[src/rtl/switches_axis.sv]
// AXI-stream master sourced from board switches: two-flop synchroniser, debounce,
// and a one-deep queue behind the current transfer with an overwrite (drop) pulse.
module switches_axis #(
  parameter int DATA_WIDTH      = 8,
  parameter int DEBOUNCE_CYCLES = 16
) (
  input  logic                  axis_aclk_i,
  input  logic                  axis_aresetn_i,
  input  logic [DATA_WIDTH-1:0] sw_i,
  input  logic                  m_axis_tready_i,
  output logic                  m_axis_tvalid_o,
  output logic [DATA_WIDTH-1:0] m_axis_tdata_o,
  output logic                  drop_o
);

  localparam int                CNT_W   = $clog2(DEBOUNCE_CYCLES);
  localparam logic [CNT_W-1:0]  CNT_MAX = CNT_W'(DEBOUNCE_CYCLES - 1);

  typedef enum logic {
    ST_IDLE  = 1'b0,
    ST_VALID = 1'b1
  } state_t;

  logic [DATA_WIDTH-1:0] sync1_q, sync2_q;
  logic [DATA_WIDTH-1:0] cand_q, cand_d;
  logic [DATA_WIDTH-1:0] stable_q, stable_d;
  logic [CNT_W-1:0]      cnt_q, cnt_d;
  logic                  event_q, event_d;

  state_t                state_q, state_d;
  logic [DATA_WIDTH-1:0] tdata_q, tdata_d;
  logic [DATA_WIDTH-1:0] pend_q, pend_d;
  logic                  pend_v_q, pend_v_d;
  logic                  drop_q, drop_d;

  logic                  handshake;

  // Raw switches are asynchronous; only sync2_q may feed any further logic.
  always_ff @(posedge axis_aclk_i) begin
    // NOTE: non-blocking assignments in clocked blocks keep the two flops a real
    // two-stage pipeline instead of collapsing into a single register.
    if (!axis_aresetn_i) begin
      sync1_q <= '0;
      sync2_q <= '0;
    end else begin
      sync1_q <= sw_i;
      sync2_q <= sync1_q;
    end
  end

  // A value is accepted only after the counter saturates on an unchanged candidate.
  always_comb begin
    // NOTE: every combinational output gets a default first so no path leaves
    // a signal unassigned, which would otherwise infer a latch.
    cand_d   = cand_q;
    cnt_d    = cnt_q;
    stable_d = stable_q;
    event_d  = 1'b0;
    if (sync2_q != cand_q) begin
      cand_d = sync2_q;
      cnt_d  = '0;
    end else if (cnt_q < CNT_MAX) begin
      cnt_d = cnt_q + 1'b1;
    end else if (cand_q != stable_q) begin
      stable_d = cand_q;
      event_d  = 1'b1;
    end
  end

  always_ff @(posedge axis_aclk_i) begin
    if (!axis_aresetn_i) begin
      cand_q   <= '0;
      cnt_q    <= '0;
      stable_q <= '0;
      event_q  <= 1'b0;
    end else begin
      cand_q   <= cand_d;
      cnt_q    <= cnt_d;
      stable_q <= stable_d;
      event_q  <= event_d;
    end
  end

  assign handshake = (state_q == ST_VALID) && m_axis_tready_i;

  // event_q coincides with stable_q already holding the newly accepted value.
  always_comb begin
    state_d  = state_q;
    tdata_d  = tdata_q;
    pend_d   = pend_q;
    pend_v_d = pend_v_q;
    drop_d   = 1'b0;
    unique case (state_q)
      ST_IDLE: begin
        if (event_q) begin
          tdata_d = stable_q;
          state_d = ST_VALID;
        end
      end
      ST_VALID: begin
        if (handshake) begin
          if (event_q) begin
            if (pend_v_q) begin
              tdata_d = pend_q;
              pend_d  = stable_q;
            end else begin
              tdata_d = stable_q;
            end
          end else if (pend_v_q) begin
            tdata_d  = pend_q;
            pend_v_d = 1'b0;
          end else begin
            state_d = ST_IDLE;
          end
        end else if (event_q) begin
          // Only the newest value is kept; an older queued one is lost.
          pend_d   = stable_q;
          pend_v_d = 1'b1;
          drop_d   = pend_v_q;
        end
      end
      default: state_d = ST_IDLE;
    endcase
  end

  always_ff @(posedge axis_aclk_i) begin
    if (!axis_aresetn_i) begin
      state_q  <= ST_IDLE;
      tdata_q  <= '0;
      pend_q   <= '0;
      pend_v_q <= 1'b0;
      drop_q   <= 1'b0;
    end else begin
      state_q  <= state_d;
      tdata_q  <= tdata_d;
      pend_q   <= pend_d;
      pend_v_q <= pend_v_d;
      drop_q   <= drop_d;
    end
  end

  assign m_axis_tvalid_o = (state_q == ST_VALID);
  assign m_axis_tdata_o  = tdata_q;
  assign drop_o          = drop_q;

endmodule
[config.mk]
export PLATFORM = asap7
export DESIGN_NAME = switches_axis
export DESIGN_NICKNAME = d
export VERILOG_FILES = /design/src/rtl/switches_axis.sv
export SDC_FILE = /design/constraint.sdc
export NUM_CORES = 1
export LEC_CHECK = 0
export ABC_CLOCK_PERIOD_IN_PS = 1170
export BUFFER_PORTS_ARGS = -buffer_cell BUFx2_ASAP7_75t_R
export CELL_PAD_IN_SITES_DETAIL_PLACEMENT = 0
export CELL_PAD_IN_SITES_GLOBAL_PLACEMENT = 1
export CORE_ASPECT_RATIO = 0.8
export CORE_UTILIZATION = 50
export CORNER = WC
export CTS_BUF_LIST = BUFx4_ASAP7_75t_R
export DETAILED_ROUTE_END_ITERATION = 16
export PLACE_DENSITY_LB_ADDON = 0.1
export SYNTH_ARGS = -nofsm -noshare
export SYNTH_HDL_FRONTEND = slang
export SYNTH_SLANG_ARGS = --single-unit
[constraint.sdc]
# times in ps, capacitances in fF
create_clock -name axis_aclk_i -period 1170 [get_ports axis_aclk_i]
set_clock_uncertainty 15 [all_clocks]
set_input_delay 234 -clock axis_aclk_i [delete_from_list [all_inputs] [get_ports axis_aclk_i]]
set_output_delay 234 -clock axis_aclk_i [all_outputs]
set_load 1 [all_outputs]
==> run_results.csv, run 1 <==
group,metric,value,unit
pwr,ir_drop,669,uV
worst_hold_path,hold_depth,1,
floorplan,design.die.area,109,um2
place,place_inst,303,
final_layout,drive_gt1_share,37.0,%
worst_setup_path,r2r_cells,5,
routing,route.detailed.drc,0,
timing,final-hold-violation-count,0,
pwr,p_leak,473,nW
global_routing,gr-total-overflow,0,
floorplan,dieHeight,9.54,um
final_layout,synthToLayoutAreaGrowth,1.85,%
final_layout,fin_nets,267,
final_layout,final_cell_area,36.2,um2
floorplan,start_util,51.9,%
synthesis,syn-instance-count,263,
timing,worstMarginPinSlew,202,ps
cts,clk_pin_slew,46,ps
outcome,status,"completed",
timing,fmax,1760,MHz
routing,antenna_left,0,
worst_setup_path,critical_path_arrival,620,ps
cts,clk_latency,87,ps
timing,finalSetupTns,0,ps
synthesis,ys_ff_latch,56,
synthesis,yosys-top-cells-area,"DFFHQNx1, OA211x2, BUFx2, AO21x1, NOR2x1",
place,io_buffer_count,20,
floorplan,core,68.5,um2
final_layout,nFillCells,390,
global_routing,grt_pass1_wl,775,um
synthesis,synth-warning-count,1,
final_layout,layout.cells.non_filler,311,
synthesis,synth_top_cell_area_share,46.0,%
final_layout,diodes,0,
synthesis,yosys.cell_types.count,25,
worst_hold_path,hold_class,"reg2reg",
flow_run,drv_cap,0,
routing,drt_iter0_drc,37,
cts,postCtsSetupBuffers,0,
cts,numCtsBuffers,5,
synthesis,syn-cell-area,35.5,um2
cts,cts_max_level,2,
place,dpl.hpwl,313,um
pwr,total_power,0.0000721,W
cts,clockRootBuffer,"BUFx4",
routing,routed_via_density,5.81,
cts,ctsLongestPathBuffers,2,
global_routing,grt_pass1_vias,1812,
timing,grt_setup_unrepaired,"false",
routing,routed_wl,440,um
routing,wl_m3,199,um
timing,period_share,48.7,%
cts,clkSinkCount,56,
worst_setup_path,critPathCaptureType,"flip-flop",
floorplan,die_x,11.4,um
timing,fin_crit,570,ps
floorplan,ios,21,
synthesis,avgSynthCellArea,0.135,um2
global_routing,grt_max_degree,36,
place,gp_congestion,0.508,
timing,whs,57.0,ps
cts,ctsResizeCount,0,
routing,wirelength_m2,209,um
routing,via_count,1808,
timing,slew_headroom,36.8,%
cts,cts-hold-fix-buffers,0,
synthesis,yosysTopAreaCell,"DFFHQNx1",
worst_setup_path,startpoint_type,"input port",
routing,wl_m4,20,um
place,placed_area,35.4,um2
routing,first_pass_iters,3,
worst_setup_path,crit_type,"in2reg",
synthesis,syn_nets,274,
pwr,power_per_cell_area,1990,mW/mm2
global_routing,grtUsageTotal,5.47,%
worst_setup_path,cp_max_fo,35,
synthesis,ys_seq_area_share,46.0,%
cts,cts_tree,"built",
floorplan,floorplan.rows,27,
timing,slew_viol_final,0,
routing,wl_per_cell,1.41,um
worst_setup_path,worstPathRequired,1220,ps
timing,setup_viol,0,
area by class of cell:
| cell class | instances | area (um2) | share of cell area [%] |
|---|---|---|---|
| Clock inverter | 3 | 0.277 | 0.766 |
| Timing Repair Buffer | 21 | 1.53 | 4.23 |
| Inverter | 38 | 1.68 | 4.64 |
| Sequential cell | 56 | 16.3 | 45.1 |
| Multi-Input combinational cell | 134 | 14.3 | 39.5 |
| Clock buffer | 5 | 0.510 | 1.41 |
| Tap cell | 54 | 1.57 | 4.35 |
cells by family after synthesis:
| group | count (synthesis) | synth area share, % |
|---|---|---|
| AO/OA/AOI/OAI | 53 | 15.7 |
| AND/OR/NAND/NOR | 64 | 16.7 |
| buffers and inverters | 73 | 13.8 |
| XOR/XNOR | 17 | 7.72 |
| flip-flops | 56 | 46.0 |
layout by cell type, fill, tap and decap left out, types with 2 or more instances in the layout:
master and instances:
INVx4 2, AO21x1 19, AND2x2 16, XOR2x2 8, BUFx2 21, XNOR2x2 8
OA211x2 24, BUFx4 5, NOR2x1 19, NAND2x1 17, AND3x1 4, DFFHQNx1 56
INVx1 37, OR4x1 3, OA21x2 7
worst max-delay path, stage by stage:
cell   delay, ps
BUFx2         80
INVx1        105
BUFx2         90
OR5x1         80
INVx1         16
synth_stat cells (all sizes together):
master	instances
BUF	35
DFFHQN	56
OA211	24
AOI21	1
NOR2	19
AO21	19
OA21	7
XNOR2	8
AND5	1
OR5	1
AND4	1
XOR2	9
OR4	3
OAI21	1
AND3	4
AND2	16
INV	38
OR3	1
NAND2	18
AOI211	1
sequential cells by signal, indices dropped and copies added, names as in the netlist:
| name | count |
|---|---|
| cand_q | 8 |
| m_axis_tdata_o | 8 |
| pend_q | 8 |
| stable_q | 8 |
| sync1_q | 8 |
| sync2_q | 8 |
| cnt_q | 4 |
| drop_o | 1 |
| event_q | 1 |
| m_axis_tvalid_o | 1 |
| pend_v_q | 1 |
through the flow:
stage | setup slack [ps] | utilization (%)
floorplan | 674 | -
global placement | 511 | 51.7
detailed placement | 509 | 51.7
CTS | 604 | 52.8
global route | 589 | 52.8
finish | 600 | 52.8
per-layer routing:
metal | share of wire (%) | vias up | GRT usage [%]
M4 | 4.5 | 16 | 1.84
M6 | 0 | 0 | 0
M3 | 45 | 49 | 10.3
M2 | 48 | 947 | 12.8
M1 | - | 796 | -
M5 | 2.5 | 0 | 1.74
M7 | 0 | - | 0
final timing paths:
| kind | startpoint | to | slack [ps] |
|---|---|---|---|
| setup reg to reg | stable_q[7] | stable_q[5] | 748 |
| setup / recovery | axis_aresetn_i | drop_o | 600 |
| hold reg to reg | sync1_q[1] | sync2_q[1] | 57 |
| hold / removal | sync1_q[1] | sync2_q[1] | 57 |
report_power, final:
part	internal, W	total (W)	leakage [nW]	switching (W)
clock network	0.00000729	0.0000221	12.8	0.0000148
logic	0.00000211	0.00000431	314	0.00000189
registers	0.0000450	0.0000458	146	0.000000655
No activity file was read; power rests on OpenSTA's default activity.
==> inputs of run 2 (changes only) <==
Settings changed: ABC_CLOCK_PERIOD_IN_PS 1170 to 490, CORE_UTILIZATION 50 to 45.
Clock period 1170 ps to 490 ps, I/O delays scaled along.
==> run 2 against run 1 <==
Compared with the run above:
- critical path depth unchanged
- clock power increased by 130%
- critical path type is now reg2reg
- clock-buffer cell count unchanged
- routed wire length increased by 5.7%
- register-to-register slack got worse by 670 ps
- largest power group unchanged
- largest cell class unchanged
- sequential share of layout area decreased by 0.18 points
- die area increased by 8.9%
- core utilization decreased by 5.9 points
- global-route usage decreased by 0.32 points
==> run_results.csv, run 2 (same netlist as run 1, synthesis figures left out) <==
group,metric,value,unit
outcome,status,"completed",
worst_hold_path,hold_class,"in2reg",
worst_hold_path,hold_depth,2,
place,post-place-ws,85.3,ps
cts,cts_max_level,2,
final_layout,diodes,0,
cts,clkSinkCount,56,
worst_hold_path,min_from,"sw_i[2]",
timing,fmax,2430,MHz
worst_setup_path,critical_path_arrival,462,ps
place,place_inst,308,
cts,cts-hold-fix-buffers,0,
routing,wl_per_cell,1.47,um
cts,clk_pin_slew,47,ps
timing,whs,19.0,ps
final_layout,synthToLayoutAreaGrowth,2.26,%
final_layout,layout.cells.non_filler,316,
final_layout,nFillCells,427,
final_layout,final_common_cell,"DFFHQNx1",
timing,worstMarginPinSlew,199,ps
pwr,ir_drop,1280,uV
place,dpl.hpwl,329,um
timing,period_share,84.0,%
place,io_buffer_count,20,
cts,cts_tree,"built",
routing,routed_wl,465,um
worst_setup_path,cp-startpoint,"stable_q[7]",
worst_setup_path,startpoint_type,"flip-flop",
global_routing,gr-total-overflow,0,
global_routing,grt_pass1_vias,1823,
floorplan,start_util,45.9,%
floorplan,floorplan.rows,29,
timing,timing.final.ws_setup,78.6,ps
routing,drt_iter0_drc,64,
final_layout,final_cell_mix,"DFFHQNx1, INVx1, OA211x2",
routing,via_count,1846,
floorplan,dieHeight,9.95,um
place,gp_congestion,0.524,
timing,slew_headroom,37.7,%
pwr,p_leak,473,nW
worst_setup_path,crit_type,"reg2reg",
worst_setup_path,worstPathRequired,540,ps
global_routing,grt_max_degree,35,
final_layout,fin_nets,268,
final_layout,drive_gt1_share,37.2,%
cts,numCtsBuffers,5,
global_routing,grt_pass1_wl,784,um
timing,final-hold-violation-count,0,
routing,first_pass_iters,3,
timing,slew_viol_final,0,
flow_run,drv_cap,0,
routing,wirelength_m2,225,um
cts,postCtsSetupBuffers,0,
routing,wl_m4,21,um
pwr,power_per_cell_area,4670,mW/mm2
timing,setup_viol,0,
worst_setup_path,cp_max_fo,10,
timing,grt_setup_unrepaired,"false",
routing,routed_via_density,5.84,
timing,finalSetupTns,0,ps
global_routing,grtUsageTotal,5.15,%
cts,clk_latency,86,ps
cts,ctsLongestPathBuffers,2,
routing,antenna_left,0,
routing,route.detailed.drc,0,
worst_setup_path,critPathCaptureType,"flip-flop",
cts,ctsResizeCount,0,
floorplan,ios,21,
floorplan,design.die.area,119,um2
floorplan,core,77.4,um2
cts,clockRootBuffer,"BUFx4",
routing,wl_m3,202,um
worst_setup_path,r2r_cells,5,
worst_setup_path,rr_startpoint,"stable_q[7]",
floorplan,die_x,11.9,um
routing,top_layer,"M5",
timing,fin_crit,411,ps
[run 2: changes by cell type in the layout (fill, tap and decap cells not counted)]
| cell | delta |
|---|---|
| INVx2 | +1 |
| INVx5 | -1 |
| BUFx2 | +1 |
[run 2: layout make-up]
type	count	area, um2	area share, %
clock buffer	5	0.510	1.41
timing repair buffer	22	1.60	4.42
multi-input combinational	134	14.3	39.3
inverter	38	1.68	4.62
sequential	56	16.3	45.0
clock inverter	3	0.233	0.642
tap	58	1.69	4.66
[run 2: path summary, 6_finish.rpt]
kind	end	slack [ps]
worst max register to register	stable_q[5]	79
worst max-delay path	stable_q[5]	79
worst min-delay path	sync1_q[2]	19
worst min register to register	sync2_q[7]	57
[run 2: where the power goes]
| group | total (W) | internal, W | leakage (nW) | switching, W |
|---|---|---|---|---|
| Sequential | 0.000109 | 0.000107 | 146 | 0.00000156 |
| Clock | 0.0000506 | 0.0000167 | 11.8 | 0.0000339 |
| Combinational | 0.0000100 | 0.00000510 | 315 | 0.00000459 |
[run 2: layer usage]
layer  track usage, %  up-vias
M7                  0        -
M3               9.22       51
M2               12.5      976
M6                  0        0
M1                  -      800
M4               1.88       19
M5               1.73        0
[run 2: stage by stage]
step           utilization [%]  cell area, um2  total power [W]
2_1_floorplan                -            35.5         0.000123
3_3_place_gp              46.0            35.6         0.000124
3_5_place_dp              46.0            35.6         0.000124
4_1_cts                   46.9            36.3         0.000171
5_1_grt                   46.9            36.3         0.000174
6_report                  46.9            36.3         0.000170
[run 2: critical path, cell delays in order (launching register included)]
cell	delay (ps)
DFFHQNx1	113
XOR2x1	49
OR4x1	61
OA21x2	60
NAND2x2	42
OA211x2	49
==> inputs of run 3 (changes only) <==
Settings changed: ABC_AREA from default to 1, ABC_CLOCK_PERIOD_IN_PS 490 to 368.
Clock period 490 ps to 368 ps, I/O delays scaled along.
==> run 3 against run 2 <==
Compared with the run above:
- power up 40%
- core utilization up 6.0 points
- final cell count up 25%
- synthesized cell count up 9.1%
- global-route usage up 0.31 points
- critical path depth up 2
- highest routed layer unchanged
==> run_results.csv, run 3 <==
group,metric,value,unit
outcome,status,"completed",
timing,slew_viol_final,0,
place,dpl.hpwl,385,um
pwr,ir_drop,2240,uV
floorplan,start_util,46.4,%
cts,clk_pin_slew,46,ps
routing,wl_per_cell,1.36,um
timing,grt_setup_unrepaired,"true",
worst_setup_path,crit_type,"reg2reg",
timing,slew_headroom,65.9,%
global_routing,grt_pass1_wl,921,um
worst_setup_path,worstPathRequired,415,ps
worst_setup_path,worst_path_most_repeated_cell,"AOI21x1",
synthesis,yosys.cell_types.count,26,
worst_setup_path,critPathCaptureType,"flip-flop",
place,gp_congestion,0.513,
floorplan,ios,21,
worst_setup_path,cpPeakStageDelay,109,ps
timing,period_share,98.9,%
pwr,p_leak,578,nW
worst_setup_path,cp-startpoint,"cand_q[0]",
worst_hold_path,min_from,"m_axis_tready_i",
global_routing,grt_pass1_vias,2143,
worst_setup_path,crit_chain,"XNOR2x2 > NAND2x1 > NOR2x1 > AOI21x1 > BUFx6f > NAND3x1 > AOI21x1",
cts,clkSinkCount,56,
cts,ctsLongestPathBuffers,2,
timing,fmax,2750,MHz
final_layout,drive_gt1_share,38.2,%
synthesis,ys_seq_area_share,42.1,%
synthesis,syn_nets,298,
synthesis,syn-instance-count,287,
timing,setup_viol,0,
final_layout,nFillCells,438,
routing,routed_via_density,5.59,
global_routing,grtUsageTotal,5.46,%
synthesis,ys_ff_latch,56,
timing,finalSetupTns,0,ps
worst_setup_path,rr_startpoint,"cand_q[0]",
routing,drt_iter0_drc,39,
synthesis,ys.flop_type,"DFFHQNx1",
final_layout,final_cell_mix,"DFFHQNx1, BUFx2, INVx1",
synthesis,avgSynthCellArea,0.135,um2
flow_run,drv_cap,0,
floorplan,core,83.5,um2
worst_setup_path,critical_path_arrival,410,ps
timing,fin_crit,364,ps
place,post-place-ws,0.832,ps
timing,final-hold-violation-count,0,
timing,whs,3.92,ps
worst_setup_path,cp_max_fo,8,
synthesis,yosys-top-cells-area,"DFFHQNx1, NOR2x1, INVx1, OAI21x1, XNOR2x2",
worst_hold_path,hold_class,"in2reg",
cts,clockRootBuffer,"BUFx4",
global_routing,grt_max_degree,30,
synthesis,synth_top_cell_area_share,42.1,%
floorplan,die_x,12.4,um
global_routing,gr-total-overflow,0,
routing,via_count,2208,
place,io_buffer_count,20,
cts,cts_max_level,2,
final_layout,synthToLayoutAreaGrowth,14.0,%
final_layout,diodes,0,
synthesis,async_reset_ff_share,0,%
pwr,power_per_cell_area,5360,mW/mm2
synthesis,synth_common_cells,"DFFHQNx1, INVx1, NOR2x1",
worst_setup_path,startpoint_type,"flip-flop",
routing,first_pass_iters,2,
synthesis,synth-warning-count,1,
floorplan,floorplan.rows,30,
worst_setup_path,worst-path-buf-inv,1,
cts,clk_latency,85,ps
synthesis,yosysTopAreaCell,"DFFHQNx1",
cts,numCtsBuffers,5,
floorplan,design.die.area,128,um2
routing,antenna_left,0,
final_layout,fin_nets,345,
final_layout,final_common_cell,"DFFHQNx1",
timing,timing.final.ws_setup,4.19,ps
timing,worstMarginPinSlew,109,ps
floorplan,dieHeight,10.3,um
worst_setup_path,critPathTopFamily,"flip-flops",
synthesis,yosysMostFrequentCell,"DFFHQNx1",
cts,cts_tree,"built",
routing,routed_wl,536,um
routing,route.detailed.drc,0,
worst_setup_path,cpMaxStageDelayCell,"DFFHQNx1",
synthesis,syn-cell-area,38.8,um2
==> run 3: cell types whose count changed in the layout (fill, tap and decap cells not counted), moves of 8 or more <==
cell     delta
OAI21x1    +16
BUFx2      +28
AOI21x1     +8
OA211x2    -16
NOR2x1     +12
INVx1      +12
==> run 3: through the flow <==
stage	std cells	area (um2)	util, %	power, W
floorplan	287	38.8	-	0.000171
global placement	367	41.7	49.9	0.000172
detailed placement	367	41.7	49.9	0.000172
CTS	385	43.2	51.7	0.000237
global route	395	44.2	52.9	0.000244
finish	395	44.2	52.9	0.000237
==> run 3: cell families after synthesis <==
group / count (synthesis) / synth area share (%)
AOI/OAI and AO/OA: 60 / 16.6
xor gates and xnor gates: 24 / 10.1
buffers and inverters: 68 / 10.5
DFF: 56 / 42.1
and+or+nand+nor: 79 / 20.7
==> run 3: layout make-up <==
type / count / area (um2) / area share (%)
clock buffers: 6 / 0.612 / 1.38
clock inverters: 2 / 0.131 / 0.297
inverters: 51 / 2.29 / 5.18
multi-input cells: 164 / 18.8 / 42.4
flip-flops and latches: 56 / 16.3 / 36.9
well taps: 60 / 1.75 / 3.96
repair buffers: 56 / 4.34 / 9.83
==> run 3: where the power goes <==
part / total (W) / switching, W / internal [W]
Combinational: 0.0000245 / 0.0000134 / 0.0000107
Clock: 0.0000671 / 0.0000425 / 0.0000246
Sequential: 0.000145 / 0.00000216 / 0.000143
==> run 3: what timing repair did <==
action / 4_1_cts / 5_1_grt
hold buffers: 8 / 0
endpoints found under the setup margin: 2 / 13
pin swaps: 0 / 2
hold endpoints to repair: 8 / 0
resized for setup: 0 / 5
gates cloned: 0 / 1
setup buffers: 2 / 9
==> run 3: worst register-to-register path: cells and delay by family, from the launching register on <==
kind                   cells  stage delay, ps
flip-flops                 1             109
AND/OR/NAND/NOR            3              68
XOR/XNOR                   1              66
AO/OA/AOI/OAI              2              43
buffers and inverters      1              40
==> run 3: routing by layer <==
| metal | wire [um] | global-route usage, % |
|---|---|---|
| M3 | 242 | 10.3 |
| M6 | 0 | 0 |
| M2 | 251 | 12.9 |
| M5 | 13 | 1.53 |
| M7 | 0 | 0 |
| M4 | 29 | 1.90 |
==> run 3: worst paths after layout <==
path | depth (start not counted) | slack [ps] | to
min reg2reg | 1 | 54 | sync2_q[6]
max reg2reg | 7 | 4 | stable_q[6]
min | 3 | 4 | drop_o
max | 7 | 4 | stable_q[6]
